**config.mk**
```make
export PLATFORM = ihp-sg13g2
export DESIGN_NAME = ddr3_axi_memtest
export DESIGN_NICKNAME = d
export VERILOG_FILES = /design/src/rtl/ddr3_axi_memtest.sv
export SDC_FILE = /design/constraint.sdc
export NUM_CORES = 1
export LEC_CHECK = 0
export ABC_CLOCK_PERIOD_IN_PS = 3200
export BUFFER_PORTS_ARGS = -buffer_cell sg13g2_buf_1
export CORE_MARGIN = 17
export CORE_UTILIZATION = 50
export DETAILED_ROUTE_END_ITERATION = 7
export PLACE_DENSITY = 0.79
export SLEW_MARGIN = 30
export SYNTH_ARGS = -nofsm -noshare
export SYNTH_HDL_FRONTEND = slang
export SYNTH_SLANG_ARGS = --single-unit
```
**constraint.sdc**
```tcl
create_clock -name clk_i -period 3.2 [get_ports clk_i]
set_clock_uncertainty 0.1 [all_clocks]
set_input_delay 0.8 -clock clk_i [delete_from_list [all_inputs] [get_ports clk_i]]
set_output_delay 0.8 -clock clk_i [all_outputs]
set_load 0.01 [all_outputs]
```
**src/rtl/ddr3_axi_memtest.sv**
```systemverilog
`default_nettype none
// ============================================================================
//  Module   : ddr3_axi_memtest
//  Purpose  : Self-contained AXI4 memory test master. A start pulse writes
//             NUM_BURSTS bursts of BURST_LEN 32-bit beats from BASE_ADDR,
//             then reads them back and counts every bad beat or response.
//  Ports    : clk_i, rst_i (sync, active-high), start_i
//             busy_o, done_o, errors_o[15:0] (saturating)
//             AXI write address : outport_awvalid_o/awready_i, awaddr_o, awlen_o
//             AXI write data    : outport_wvalid_o/wready_i, wdata_o, wlast_o
//             AXI write resp    : outport_bvalid_i/bready_o, bresp_i
//             AXI read address  : outport_arvalid_o/arready_i, araddr_o, arlen_o
//             AXI read data     : outport_rvalid_i/rready_o, rdata_i, rresp_i,
//                                 rlast_i
//  Options  : MEMTEST_LFSR_EN - when defined the data pattern is a 32-bit
//             Galois LFSR (x^32+x^22+x^2+x+1, seed 32'hACE1_0001) instead of
//             the byte address of each beat.
//  Revision : 1.0 - initial release
// ============================================================================
module ddr3_axi_memtest #(
  parameter logic [31:0] BASE_ADDR  = 32'h0000_0000,
  parameter int          NUM_BURSTS = 16,
  parameter int          BURST_LEN  = 8
) (
  input  logic        clk_i,
  input  logic        rst_i,
  input  logic        start_i,
  output logic        busy_o,
  output logic        done_o,
  output logic [15:0] errors_o,
  // write address channel
  output logic        outport_awvalid_o,
  input  logic        outport_awready_i,
  output logic [31:0] outport_awaddr_o,
  output logic [7:0]  outport_awlen_o,
  // write data channel
  output logic        outport_wvalid_o,
  input  logic        outport_wready_i,
  output logic [31:0] outport_wdata_o,
  output logic        outport_wlast_o,
  // write response channel
  input  logic        outport_bvalid_i,
  output logic        outport_bready_o,
  input  logic [1:0]  outport_bresp_i,
  // read address channel
  output logic        outport_arvalid_o,
  input  logic        outport_arready_i,
  output logic [31:0] outport_araddr_o,
  output logic [7:0]  outport_arlen_o,
  // read data channel
  input  logic        outport_rvalid_i,
  output logic        outport_rready_o,
  input  logic [31:0] outport_rdata_i,
  input  logic [1:0]  outport_rresp_i,
  input  logic        outport_rlast_i
);

  localparam logic [7:0]  c_last_beat   = 8'(BURST_LEN - 1);
  localparam logic [15:0] c_last_burst  = 16'(NUM_BURSTS - 1);
  localparam logic [31:0] c_burst_bytes = 32'(BURST_LEN * 4);

  typedef enum logic [2:0] {
    S_IDLE    = 3'd0,
    S_WR_ADDR = 3'd1,
    S_WR_DATA = 3'd2,
    S_WR_RESP = 3'd3,
    S_RD_ADDR = 3'd4,
    S_RD_DATA = 3'd5,
    S_DONE    = 3'd6
  } state_t;

  state_t      r_state;
  state_t      w_state_nx;

  logic [15:0] r_burst;
  logic [7:0]  r_beat;
  logic [31:0] r_burst_addr;
  logic [15:0] r_errors;

  logic        w_start;
  logic        w_wbeat_acc;
  logic        w_rbeat_acc;
  logic        w_bresp_acc;
  logic        w_beat_last;
  logic        w_burst_last;
  logic        w_burst_end;
  logic        w_phase_end;
  logic        w_rd_bad;
  logic        w_err_inc;
  logic [31:0] w_pattern;

  assign w_beat_last  = (r_beat == c_last_beat);
  assign w_burst_last = (r_burst == c_last_burst);
  // A burst closes on its write response or on the last counted read beat;
  // rlast_i is only checked, never trusted to terminate the burst.
  assign w_burst_end  = w_bresp_acc || (w_rbeat_acc && w_beat_last);
  assign w_phase_end  = w_burst_end && w_burst_last;

  // --------------------------------------------------------------------------
  // Data pattern generation
  // --------------------------------------------------------------------------
`ifdef MEMTEST_LFSR_EN
  localparam logic [31:0] c_lfsr_seed = 32'hACE1_0001;
  localparam logic [31:0] c_lfsr_taps = 32'h8020_0003;

  logic [31:0] r_lfsr;

  // Reseeded when the write phase starts and again when the read phase
  // starts, so the read expectation replays the exact write sequence.
  always_ff @(posedge clk_i) begin
    if (rst_i) begin
      r_lfsr <= c_lfsr_seed;
    end else if (w_start || (w_bresp_acc && w_burst_last)) begin
      r_lfsr <= c_lfsr_seed;
    end else if (w_wbeat_acc || w_rbeat_acc) begin
      r_lfsr <= {1'b0, r_lfsr[31:1]} ^ (r_lfsr[0] ? c_lfsr_taps : 32'h0);
    end
  end

  assign w_pattern = r_lfsr;
`else
  // Byte address of the current beat; identical for write and read phase.
  assign w_pattern = r_burst_addr + {22'b0, r_beat, 2'b00};
`endif

  // --------------------------------------------------------------------------
  // FSM
  // --------------------------------------------------------------------------
  always_ff @(posedge clk_i) begin
    if (rst_i) begin
      r_state <= S_IDLE;
    end else begin
      r_state <= w_state_nx;
    end
  end

  always_comb begin
    w_state_nx        = r_state;
    w_start           = 1'b0;
    w_wbeat_acc       = 1'b0;
    w_rbeat_acc       = 1'b0;
    w_bresp_acc       = 1'b0;
    outport_awvalid_o = 1'b0;
    outport_wvalid_o  = 1'b0;
    outport_bready_o  = 1'b0;
    outport_arvalid_o = 1'b0;
    outport_rready_o  = 1'b0;
    case (r_state)
      S_IDLE, S_DONE: begin
        if (start_i) begin
          w_start    = 1'b1;
          w_state_nx = S_WR_ADDR;
        end
      end
      S_WR_ADDR: begin
        outport_awvalid_o = 1'b1;
        if (outport_awready_i) begin
          w_state_nx = S_WR_DATA;
        end
      end
      S_WR_DATA: begin
        outport_wvalid_o = 1'b1;
        if (outport_wready_i) begin
          w_wbeat_acc = 1'b1;
          if (w_beat_last) begin
            w_state_nx = S_WR_RESP;
          end
        end
      end
      S_WR_RESP: begin
        outport_bready_o = 1'b1;
        if (outport_bvalid_i) begin
          w_bresp_acc = 1'b1;
          w_state_nx  = w_burst_last ? S_RD_ADDR : S_WR_ADDR;
        end
      end
      S_RD_ADDR: begin
        outport_arvalid_o = 1'b1;
        if (outport_arready_i) begin
          w_state_nx = S_RD_DATA;
        end
      end
      S_RD_DATA: begin
        outport_rready_o = 1'b1;
        if (outport_rvalid_i) begin
          w_rbeat_acc = 1'b1;
          if (w_beat_last) begin
            w_state_nx = w_burst_last ? S_DONE : S_RD_ADDR;
          end
        end
      end
      default: begin
        w_state_nx = S_IDLE;
      end
    endcase
  end

  // --------------------------------------------------------------------------
  // Burst / beat counters and error accumulation
  // --------------------------------------------------------------------------
  assign w_rd_bad  = (outport_rdata_i != w_pattern)
                  || (outport_rresp_i != 2'b00)
                  || (outport_rlast_i != w_beat_last);
  assign w_err_inc = (w_bresp_acc && (outport_bresp_i != 2'b00))
                  || (w_rbeat_acc && w_rd_bad);

  always_ff @(posedge clk_i) begin
    if (rst_i) begin
      r_burst      <= 16'd0;
      r_beat       <= 8'd0;
      r_burst_addr <= BASE_ADDR;
      r_errors     <= 16'd0;
    end else if (w_start) begin
      r_burst      <= 16'd0;
      r_beat       <= 8'd0;
      r_burst_addr <= BASE_ADDR;
      r_errors     <= 16'd0;
    end else begin
      if (w_wbeat_acc || w_rbeat_acc) begin
        r_beat <= w_beat_last ? 8'd0 : r_beat + 8'd1;
      end
      if (w_phase_end) begin
        r_burst      <= 16'd0;
        r_burst_addr <= BASE_ADDR;
      end else if (w_burst_end) begin
        r_burst      <= r_burst + 16'd1;
        r_burst_addr <= r_burst_addr + c_burst_bytes;
      end
      // Saturate rather than wrap so a huge failure count never reads as clean.
      if (w_err_inc && (r_errors != 16'hFFFF)) begin
        r_errors <= r_errors + 16'd1;
      end
    end
  end

  // --------------------------------------------------------------------------
  // Outputs: all payloads come from registers only, so they hold steady for
  // as long as the matching valid waits on a ready.
  // --------------------------------------------------------------------------
  assign busy_o           = (r_state != S_IDLE) && (r_state != S_DONE);
  assign done_o           = (r_state == S_DONE);
  assign errors_o         = r_errors;
  assign outport_awaddr_o = r_burst_addr;
  assign outport_awlen_o  = c_last_beat;
  assign outport_araddr_o = r_burst_addr;
  assign outport_arlen_o  = c_last_beat;
  assign outport_wdata_o  = w_pattern;
  assign outport_wlast_o  = (r_state == S_WR_DATA) && w_beat_last;

endmodule
`default_nettype wire
```
==> out/metrics.csv, run 1 <==
stage,metric,value,unit
timing,slack of the critical path,0.338,ns
global_routing,Metal3 global-route usage,14.9,%
clocking,hold_buf cts,0,
timing,RSZ-0062 raised after global routing,false,
finish,share of cells above drive strength 1,4.88,%
routing,DRT antenna net count,0,
pwr,total internal power,2.04,mW
routing,drt total wl,24800,um
pwr,maximum vdd drop,3970,uV
pwr,switching share of power,19.5,%
placement,Post-Place Setup Slack,0.215,ns
finish,post-route cell area,12800,sq um
die,Core Region,21300,sq um
synth,"Seq/Total Area, Yosys",31.0,%
timing,Tcrit/Tclk final,89.4,%
critical_path,Worst Setup Path Type,reg2out,
routing,initial DRC count,465,
global_routing,first-pass GRT wire length,37900,um
synth,largest cells by area after synthesis,"dfrbpq_1 (31%), xnor2_1 (8.5%), nor2_1 (7.6%)",
synth,Yosys top cell by area,dfrbpq_1,
synth,Yosys top cell area share,31.0,%
synth,yosys warns,1,
pwr,Logic pwr share,9.9,%
global_routing,GR Util Metal4,0.201,%
critical_path,crit-path max cell delay,0.27,ns
clocking,clk buf depth,2,
timing,slew margin rel.,81.8,%
timing,Setup TNS,0,ns
clocking,clk root buf,buf_8,
pwr,Leakage,589,nW
routing,Avg Vias per Cell,5.67,
critical_path,worst-path cell chain,"a22oi_1, or3_2, a21o_2, nand2_2, buf_1, nand2_1, nor2_1, xnor2_1, buf_1",
global_routing,Total GRT Usage,9.86,%
clocking,Clock Latency Late Sink,0.30,ns
timing,clock period minus final worst setup slack,2.86,ns
finish,"leading cell type in the layout, fill and taps excluded",buf_1,
finish,Fillers,1187,
routing,drt pass-1 iters,5,
die,IO Count,181,
die,die width,183,um
critical_path,crit path DAT,1.96,ns
timing,Finish-stage setup viols,0,
placement,placed cell areas,12000,sq um
status,status,finished with violations,
routing,WL/cell,24.7,um
die,die area,33400,sq um
clocking,Sink Count,70,
global_routing,GR Util Metal2,25.6,%
clocking,Setup Buffers After CTS,0,
synth,Post-Synthesis Cells,802,
global_routing,largest net degree at the start of global routing,17,
die,Cell Rows,38,
clocking,CTS buffer count,17,
job,Max Cap Viol,0,
routing,via count,5693,
critical_path,WP buf/inv,2,
timing,Final Hold Viols,0,
critical_path,Worst path top cell family by delay,simple AND/OR/NAND/NOR gates,
die,Tap Cells,0,
placement,HPWL after detailed placement,20500,um
clocking,Resize count post-CTS,0,
pwr,pwr dens,199,nW/um^2
global_routing,grt ovf,0,
timing,max-fanout violation count,1,
pwr,Clk pwr share,42.4,%
synth,post-synthesis register bit count,70,
clocking,CTS tree,done,
critical_path,Crit-path slowest cell,dfrbpq_1,
routing,DRC,0,
worst_hold_path,HP Class,reg2reg,
global_routing,number of global-route vias before repair,5596,
critical_path,Worst EP required,2.30,ns
finish,final net count,1041,
die,Initial Utilization,51.8,%
placement,PortBufs,152,
timing,Least-Margin Pin Slew,0.456,ns
synth,post-synthesis cell type count,39,
timing,Max Slew Vio Count,0,
pwr,Sw Pwr,0.496,mW
critical_path,Critical Path Sink Type,output port,
status,failing checks,fanout limit,
clocking,clock-pin slew on the worst setup and hold paths,0.03,ns
synth,average size of a mapped cell,13.8,sq um
global_routing,initial antenna violation count,0,
synth,post-synthesis cell area,11000,sq um
finish,"commonest cells after routing, fill and taps aside","buf_1 (203), nor2_1 (116), tiehi (76), dfrbpq_1 (70), xnor2_1 (65)",
finish,diode count,0,
timing,Max Fclk,349,MHz
pwr,sequential share of power,47.7,%
finish,P&R area growth vs syn,15.6,%
clocking,H-tree levels,4,
global_routing,Most Crowded Layer GR,Metal2,
placement,Final Wtd Congestion,0.544,
die,height of the die,183,um
critical_path,Critical Path Most Common Cell,buf_1,
critical_path,CP Max Fanout,8,
critical_path,Worst setup SP type,register,
## metrics by stage
stage | instances | hold WS (ns) | util (%) | total power [mW]
3_5_place_dp | 977 | 0.215 | 56.2 | 1.47
5_1_grt | 1004 | 0.253 | 59.9 | 2.63
3_3_place_gp | 977 | 0.201 | 56.2 | 1.47
2_1_floorplan | 898 | 0.206 | - | 1.41
6_report | 1004 | 0.213 | 59.9 | 2.54
4_1_cts | 1004 | 0.220 | 59.9 | 2.55
## worst paths after layout
path                       start             endpoint  slack [ns]  cells past startpoint
max          outport_araddr_o[6]  outport_wdata_o[18]        0.34                      9
min                 errors_o[15]         errors_o[15]        0.21                      2
max reg2reg  outport_araddr_o[8]         errors_o[12]        0.39                     12
min reg2reg         errors_o[15]         errors_o[15]        0.21                      2
## worst register-to-register path, stage by stage, from the launching register on
cell	delay, ns
dfrbpq_1	0.20
buf_1	0.15
and2_1	0.13
a21oi_1	0.15
a21oi_2	0.16
o21ai_1	0.41
or4_1	0.21
nand4_1	0.22
nor4_2	0.20
and4_1	0.32
buf_2	0.21
a21oi_1	0.10
mux2_1	0.15
## cells by family (layout without fill, tap and decap cells)
logic type / after synthesis / count (layout) / synth area share [%]
and+or+nand+nor: 364 / 364 / 30.5
xor gates and xnor gates: 102 / 102 / 13.4
other: 2 / 98 / 0.131
AOI/OAI and AO/OA: 92 / 92 / 8.80
muxes: 21 / 21 / 3.45
buffers and inverters: 151 / 257 / 12.7
DFF: 70 / 70 / 31.0
## state kept, by name (all words and copies together), names as in the netlist
name and cells:
outport_araddr_o 27, r_state 3, r_burst 16, errors_o 16
r_beat 8
## synth_stat cells (all sizes together)
| library cell | n |
|---|---|
| nor3 | 18 |
| tiehi | 1 |
| or3 | 3 |
| nand4 | 28 |
| and2 | 36 |
| xnor2 | 65 |
| o21ai | 26 |
| and4 | 12 |
| xor2 | 37 |
| dfrbpq | 70 |
| a21oi | 45 |
| nand2 | 43 |
| nor2 | 120 |
| nand2b | 10 |
| tielo | 1 |
| and3 | 8 |
| nor4 | 24 |
| nor2b | 19 |
| a221oi | 8 |
| a21o | 5 |
| mux2 | 21 |
| or4 | 3 |
| buf | 126 |
| nand3b | 4 |
| inv | 25 |
| a22oi | 8 |
| nand3 | 29 |
| or2 | 7 |
## layout make-up
class	instances	area (sq um)	area share (%)
Clock buffer	17	749	5.87
Clock inverter	10	54.4	0.426
Inverter	25	136	1.07
Multi-Input combinational cell	579	6200	48.5
Sequential cell	70	3430	26.9
Tie cell	98	711	5.57
Timing Repair Buffer	205	1490	11.7
## per-layer routing
metal | routed length [um] | part of all wire [%] | vias to the layer above
Metal1 | - | - | 2968
Metal2 | 13200 | 54 | 2513
Metal3 | 10400 | 42 | 203
Metal4 | 1020 | 4.1 | 9
Metal5 | 55 | 0.22 | -
## power groups by stage
stage          registers, mW  logic [mW]  clock network, mW
4_1_cts                 1.21       0.250               1.09
2_1_floorplan           1.22       0.187                  0
3_5_place_dp            1.22       0.249                  0
3_3_place_gp            1.22       0.244                  0
5_1_grt                 1.21       0.283               1.13
6_report                1.21       0.252               1.08
(Power assumes the default switching activity.)
==> run 2, diff against run 1 <==
--- a/config.mk
+++ b/config.mk
@@ -5,12 +5,14 @@
 export SDC_FILE = /design/constraint.sdc
 export NUM_CORES = 1
 export LEC_CHECK = 0
+export ABC_AREA = 1
 export ABC_CLOCK_PERIOD_IN_PS = 3200
 export BUFFER_PORTS_ARGS = -buffer_cell sg13g2_buf_1
 export CORE_MARGIN = 17
 export CORE_UTILIZATION = 50
+export CTS_BUF_LIST = sg13g2_buf_8 sg13g2_buf_16
 export DETAILED_ROUTE_END_ITERATION = 7
-export PLACE_DENSITY = 0.79
+export PLACE_DENSITY = 0.81
 export SLEW_MARGIN = 30
 export SYNTH_ARGS = -nofsm -noshare
 export SYNTH_HDL_FRONTEND = slang
==> run 2 against run 1 <==
  * The flow still finishes with violations (fanout limit)
  * Sequential share of layout area is 3.0 points higher
  * Critical path type unchanged
  * Critical path depth is 3 higher
  * Via count is 9.4% lower
==> out/metrics.csv, run 2 <==
stage,metric,value,unit
synth,post-synthesis cell area,9400,sq um
clocking,CTS tree,done,
status,status,finished with violations,
routing,initial DRC count,260,
finish,final net count,1035,
synth,post-synthesis register bit count,70,
critical_path,CP Max Fanout,7,
die,Cell Rows,35,
synth,largest cells by area after synthesis,"dfrbpq_1 (36%), nand2_1 (9.6%), nor2_1 (8.6%)",
routing,drt total wl,20100,um
timing,slew margin rel.,84.6,%
critical_path,worst-path cell chain,"nand2_2, o21ai_1, nand2_2, nand2_2, nand2_2, nand3_1, buf_1, nand3_1, nor2_1, nand3_1, nand2_1, buf_1",
timing,Setup TNS,0,ns
global_routing,grt ovf,0,
clocking,Sink Count,70,
critical_path,Critical Path Most Common Cell,nand2_2,
placement,HPWL after detailed placement,16600,um
synth,Yosys top cell by area,dfrbpq_1,
finish,"commonest cells after routing, fill and taps aside","buf_1 (169), nand2_1 (124), inv_1 (114), nor2_1 (111), tiehi (76)",
timing,max-fanout violation count,1,
placement,PortBufs,152,
critical_path,Crit-path slowest cell,nand3_1,
synth,"top cells by count, synth","nand2_1 (124), nor2_1 (111), inv_1 (104)",
die,Initial Utilization,51.9,%
critical_path,Worst EP required,2.30,ns
critical_path,crit path DAT,2.01,ns
timing,Tcrit/Tclk final,91.0,%
routing,DRT antenna net count,0,
finish,"leading cell type in the layout, fill and taps excluded",buf_1,
clocking,CTS buffer count,17,
routing,Avg Vias per Cell,5.17,
critical_path,Worst Setup Path Type,reg2out,
worst_hold_path,HP Class,reg2reg,
die,die width,171,um
placement,Final Wtd Congestion,0.503,
finish,diode count,0,
clocking,hold_buf cts,0,
clocking,clk buf depth,2,
finish,Post-Layout Cell Count,998,
pwr,pwr dens,229,nW/um^2
synth,Post-Synthesis Cells,780,
clocking,clk root buf,buf_8,
timing,Max Fclk,343,MHz
critical_path,Critical Path Sink Type,output port,
synth,"Seq/Total Area, Yosys",36.5,%
global_routing,Total GRT Usage,9.28,%
clocking,H-tree levels,4,
timing,Final Hold Viols,0,
timing,Least-Margin Pin Slew,0.385,ns
finish,P&R area growth vs syn,22.3,%
timing,Fin Hold WS,0.198,ns
routing,WL/cell,20.2,um
finish,number of flip-flops in the largest register,27,
timing,Finish-stage setup viols,0,
synth,top-count cell post-synth,nand2_1,
synth,dominant synthesized flop cell,dfrbpq_1,
synth,post-synthesis cell type count,34,
clocking,Setup Buffers After CTS,0,
global_routing,largest net degree at the start of global routing,17,
global_routing,number of global-route vias before repair,5158,
timing,RSZ-0062 raised after global routing,false,
die,height of the die,171,um
finish,share of cells above drive strength 1,7.31,%
die,IO Count,181,
timing,clock period minus final worst setup slack,2.91,ns
pwr,Leakage,452,nW
placement,placed cell count,971,
routing,via count,5160,
critical_path,crit-path max cell delay,0.26,ns
die,die area,29300,sq um
global_routing,first-pass GRT wire length,31800,um
routing,drt pass-1 iters,4,
die,Core Region,18100,sq um
die,Tap Cells,0,
synth,yosys warns,1,
routing,DRC,0,
job,Max Cap Viol,0,
clocking,Resize count post-CTS,0,
synth,Yosys top cell area share,36.5,%
synth,average size of a mapped cell,12.1,sq um
pwr,maximum vdd drop,5610,uV
timing,Max Slew Vio Count,0,
critical_path,Worst setup SP type,register,
status,failing checks,fanout limit,
clocking,Clock Latency Late Sink,0.29,ns
clocking,clock-pin slew on the worst setup and hold paths,0.03,ns
global_routing,initial antenna violation count,0,
-- run 2: layout make-up --
cell class	count	area (sq um)
fill	1032	6600
multi-input combinational	522	4690
sequential	70	3430
timing repair buffer	169	1230
clock buffer	17	749
tie	98	711
inverter	112	639
clock inverter	10	54.4
-- run 2: worst max-delay path: cells and delay by family (launching register included) --
| kind | cells | cell delay, ns |
|---|---|---|
| AND/OR/NAND/NOR | 9 | 1.02 |
| buffers and inverters | 2 | 0.29 |
| flip-flops | 1 | 0.25 |
| AO/OA/AOI/OAI | 1 | 0.16 |
-- run 2: through the flow --
stage                     setup WS, ns  utilization (%)  total power, mW  area (sq um)
after detailed placement         0.276             59.1             1.57         10700
after CTS                        0.287             63.5             2.65         11500
after global routing            0.0681             63.5             2.73         11500
final                            0.288             63.5             2.64         11500
after floorplan                  0.795                -             1.50         10100
after global placement           0.290             59.1             1.57         10700
-- run 2: per-layer routing --
metal   wire length [um]  up-vias  global-route usage, %
Metal1                 -     2781                      -
Metal4               751        2                  0.232
Metal2             10900     2247                   23.7
Metal3              8470      130                   14.2
Metal5                 6        -                      0
-- run 2: cell families (layout without fill, tap and decap cells) --
logic type / count (synthesis) / after routing / share of synthesized area, %
and+or+nand+nor: 447 / 447 / 40.6
buffers and inverters: 186 / 308 / 13.5
DFF: 70 / 70 / 36.5
AOI/OAI and AO/OA: 43 / 43 / 4.27
xor gates and xnor gates: 32 / 32 / 4.94
other: 2 / 98 / 0.154
-- run 2: path summary, 6_finish.rpt --
path              cells past startpoint                start  slack, ns                  end
setup reg to reg                     22  outport_araddr_o[5]       0.38          errors_o[8]
hold / removal                        2          errors_o[2]       0.20          errors_o[2]
setup / recovery                     12  outport_araddr_o[5]       0.29  outport_wdata_o[24]
hold reg to reg                       2          errors_o[2]       0.20          errors_o[2]
-- run 2: where the power goes --
part / switching, mW / internal [mW]
registers: 0.0260 / 1.23
clock network: 0.316 / 0.756
logic: 0.208 / 0.101
==> run 3, diff against run 2 <==
--- a/config.mk
+++ b/config.mk
@@ -6,7 +6,7 @@
 export NUM_CORES = 1
 export LEC_CHECK = 0
 export ABC_AREA = 1
-export ABC_CLOCK_PERIOD_IN_PS = 3200
+export ABC_CLOCK_PERIOD_IN_PS = 3300
 export BUFFER_PORTS_ARGS = -buffer_cell sg13g2_buf_1
 export CORE_MARGIN = 17
 export CORE_UTILIZATION = 50
==> constraint.sdc (replaced) <==
create_clock -name clk_i -period 3.3 [get_ports clk_i]
set_clock_uncertainty 0.1 [all_clocks]
set_input_delay 0.825 -clock clk_i [delete_from_list [all_inputs] [get_ports clk_i]]
set_output_delay 0.825 -clock clk_i [all_outputs]
set_load 0.01 [all_outputs]
==> run 3 against run 2 <==
  * The run still ends with fanout limit unresolved
  * Worst hold slack better by 0.0038 ns
  * Critical path depth is the same
  * First-iteration DRC count down 4.2%
  * Via count rose by 0.93%
  * Utilization about the same
==> out/metrics.csv, run 3 (synthesis gave the netlist of run 2 again) <==
stage,metric,value,unit
timing,Max Slew Vio Count,0,
timing,Finish-stage setup viols,0,
die,die area,29300,sq um
finish,Post-Layout Cell Count,997,
timing,RSZ-0062 raised after global routing,false,
clocking,Sink Count,70,
finish,post-route cell area,11500,sq um
critical_path,crit path DAT,1.99,ns
routing,drt pass-1 iters,5,
global_routing,grt ovf,0,
routing,initial DRC count,249,
placement,HPWL after detailed placement,16800,um
routing,routed wl Metal3,8540,um
critical_path,CP Max Fanout,8,
timing,Tcrit/Tclk final,88.2,%
critical_path,Critical path origin,outport_araddr_o[5],
worst_hold_path,HP Class,reg2reg,
timing,Least-Margin Pin Slew,0.397,ns
pwr,Leakage,454,nW
finish,"commonest cells after routing, fill and taps aside","buf_1 (166), nand2_1 (124), inv_1 (114), nor2_1 (111), tiehi (76)",
die,IO Count,181,
routing,WL Metal4,772,um
timing,Setup TNS,0,ns
timing,clock period minus final worst setup slack,2.91,ns
finish,number of flip-flops in the largest register,27,
global_routing,initial antenna violation count,0,
clocking,clock-pin slew on the worst setup and hold paths,0.03,ns
finish,"leading cell type in the layout, fill and taps excluded",buf_1,
routing,WL/cell,20.5,um
status,status,finished with violations,
worst_hold_path,HP Start,errors_o[5],
pwr,maximum vdd drop,15900,uV
pwr,pwr dens,223,nW/um^2
die,height of the die,171,um
die,Tap Cells,0,
routing,Metal2 WL,11200,um
routing,Avg Vias per Cell,5.22,
placement,PortBufs,152,
global_routing,Most Crowded Layer GR,Metal2,
global_routing,Total GRT Usage,9.38,%
global_routing,number of global-route vias before repair,5226,
clocking,CTS buffer count,17,
routing,DRT antenna net count,0,
die,die width,171,um
critical_path,worst reg2reg path startpoint,outport_araddr_o[5],
global_routing,first-pass GRT wire length,32100,um
clocking,Resize count post-CTS,0,
placement,placed cell count,970,
routing,via count,5208,
die,Cell Rows,35,
clocking,Setup Buffers After CTS,0,
critical_path,Worst EP required,2.37,ns
global_routing,GR Util Metal4,0.170,%
finish,share of cells above drive strength 1,7.52,%
clocking,clk buf depth,2,
timing,Final Hold Viols,0,
clocking,hold_buf cts,0,
status,failing checks,fanout limit,
finish,P&R area growth vs syn,22.3,%
clocking,clk root buf,buf_8,
job,Max Cap Viol,0,
critical_path,Worst Setup Path Type,reg2out,
global_routing,Metal3 global-route usage,14.2,%
global_routing,largest net degree at the start of global routing,17,
finish,final net count,1034,
placement,placed cell areas,10700,sq um
placement,Final Wtd Congestion,0.526,
timing,slack of the critical path,0.390,ns
routing,DRC,0,
timing,slew margin rel.,84.2,%
finish,Fillers,1020,
critical_path,Critical Path Sink Type,output port,
placement,Post-Place Setup Slack,0.240,ns
timing,max-fanout violation count,1,
clocking,H-tree levels,4,
clocking,Clock Latency Late Sink,0.29,ns
timing,Max Fclk,344,MHz
clocking,CTS tree,done,
critical_path,Worst setup SP type,register,
finish,diode count,0,
global_routing,GR Util Metal2,24.3,%
timing,Fin Hold WS,0.202,ns
die,Initial Utilization,51.9,%
die,Core Region,18100,sq um
routing,drt total wl,20500,um
==> run 3: cell count changes in the layout (fill, tap and decap cells not counted), sizes merged <==
cell | before | now
buf | 186 | 185
==> run 3: worst max-delay path: stages (launching register included) <==
cell	delay, ns
dfrbpq_1	0.26
nand2_2	0.09
o21ai_1	0.16
nand2_2	0.08
nand2_2	0.06
nand2_2	0.06
nand3_1	0.08
buf_1	0.20
nand4_1	0.27
nor2_2	0.14
nand3_1	0.13
nand2_1	0.08
buf_1	0.10
==> run 3: power by group <==
part | internal, mW | switching, mW | total [mW]
combinational | 0.0981 | 0.203 | 0.301
sequential | 1.19 | 0.0255 | 1.22
clock | 0.733 | 0.312 | 1.05
==> run 3: final timing paths <==
path                         endpoint  slack, ns  cells after the start
setup / recovery  outport_wdata_o[31]       0.39                     12
hold reg to reg           errors_o[5]       0.20                      2
hold / removal            errors_o[5]       0.20                      2
setup reg to reg         errors_o[12]       0.47                     22
==> run 3: per-layer routing <==
| metal | vias to the layer above | share of wire, % |
|---|---|---|
| Metal4 | 0 | 3.8 |
| Metal3 | 138 | 42 |
| Metal1 | 2784 | - |
| Metal5 | - | 0 |
| Metal2 | 2286 | 55 |
==> run 3: per-stage QoR <==
| stage | util (%) | power (mW) |
|---|---|---|
| detailed placement | 59.1 | 1.52 |
| global route | 63.5 | 2.66 |
| floorplan | - | 1.45 |
| CTS | 63.5 | 2.57 |
| global placement | 59.1 | 1.52 |
| finish | 63.5 | 2.56 |
==> run 3: area by class of cell <==
class / instances / area (sq um) / area share [%]
multi-input cells: 522 / 4690 / 40.8
tie cells: 98 / 711 / 6.19
inverters: 112 / 639 / 5.56
flip-flops and latches: 70 / 3430 / 29.8
clock inverters: 10 / 54.4 / 0.474
clock buffers: 17 / 749 / 6.52
repair buffers: 168 / 1220 / 10.6
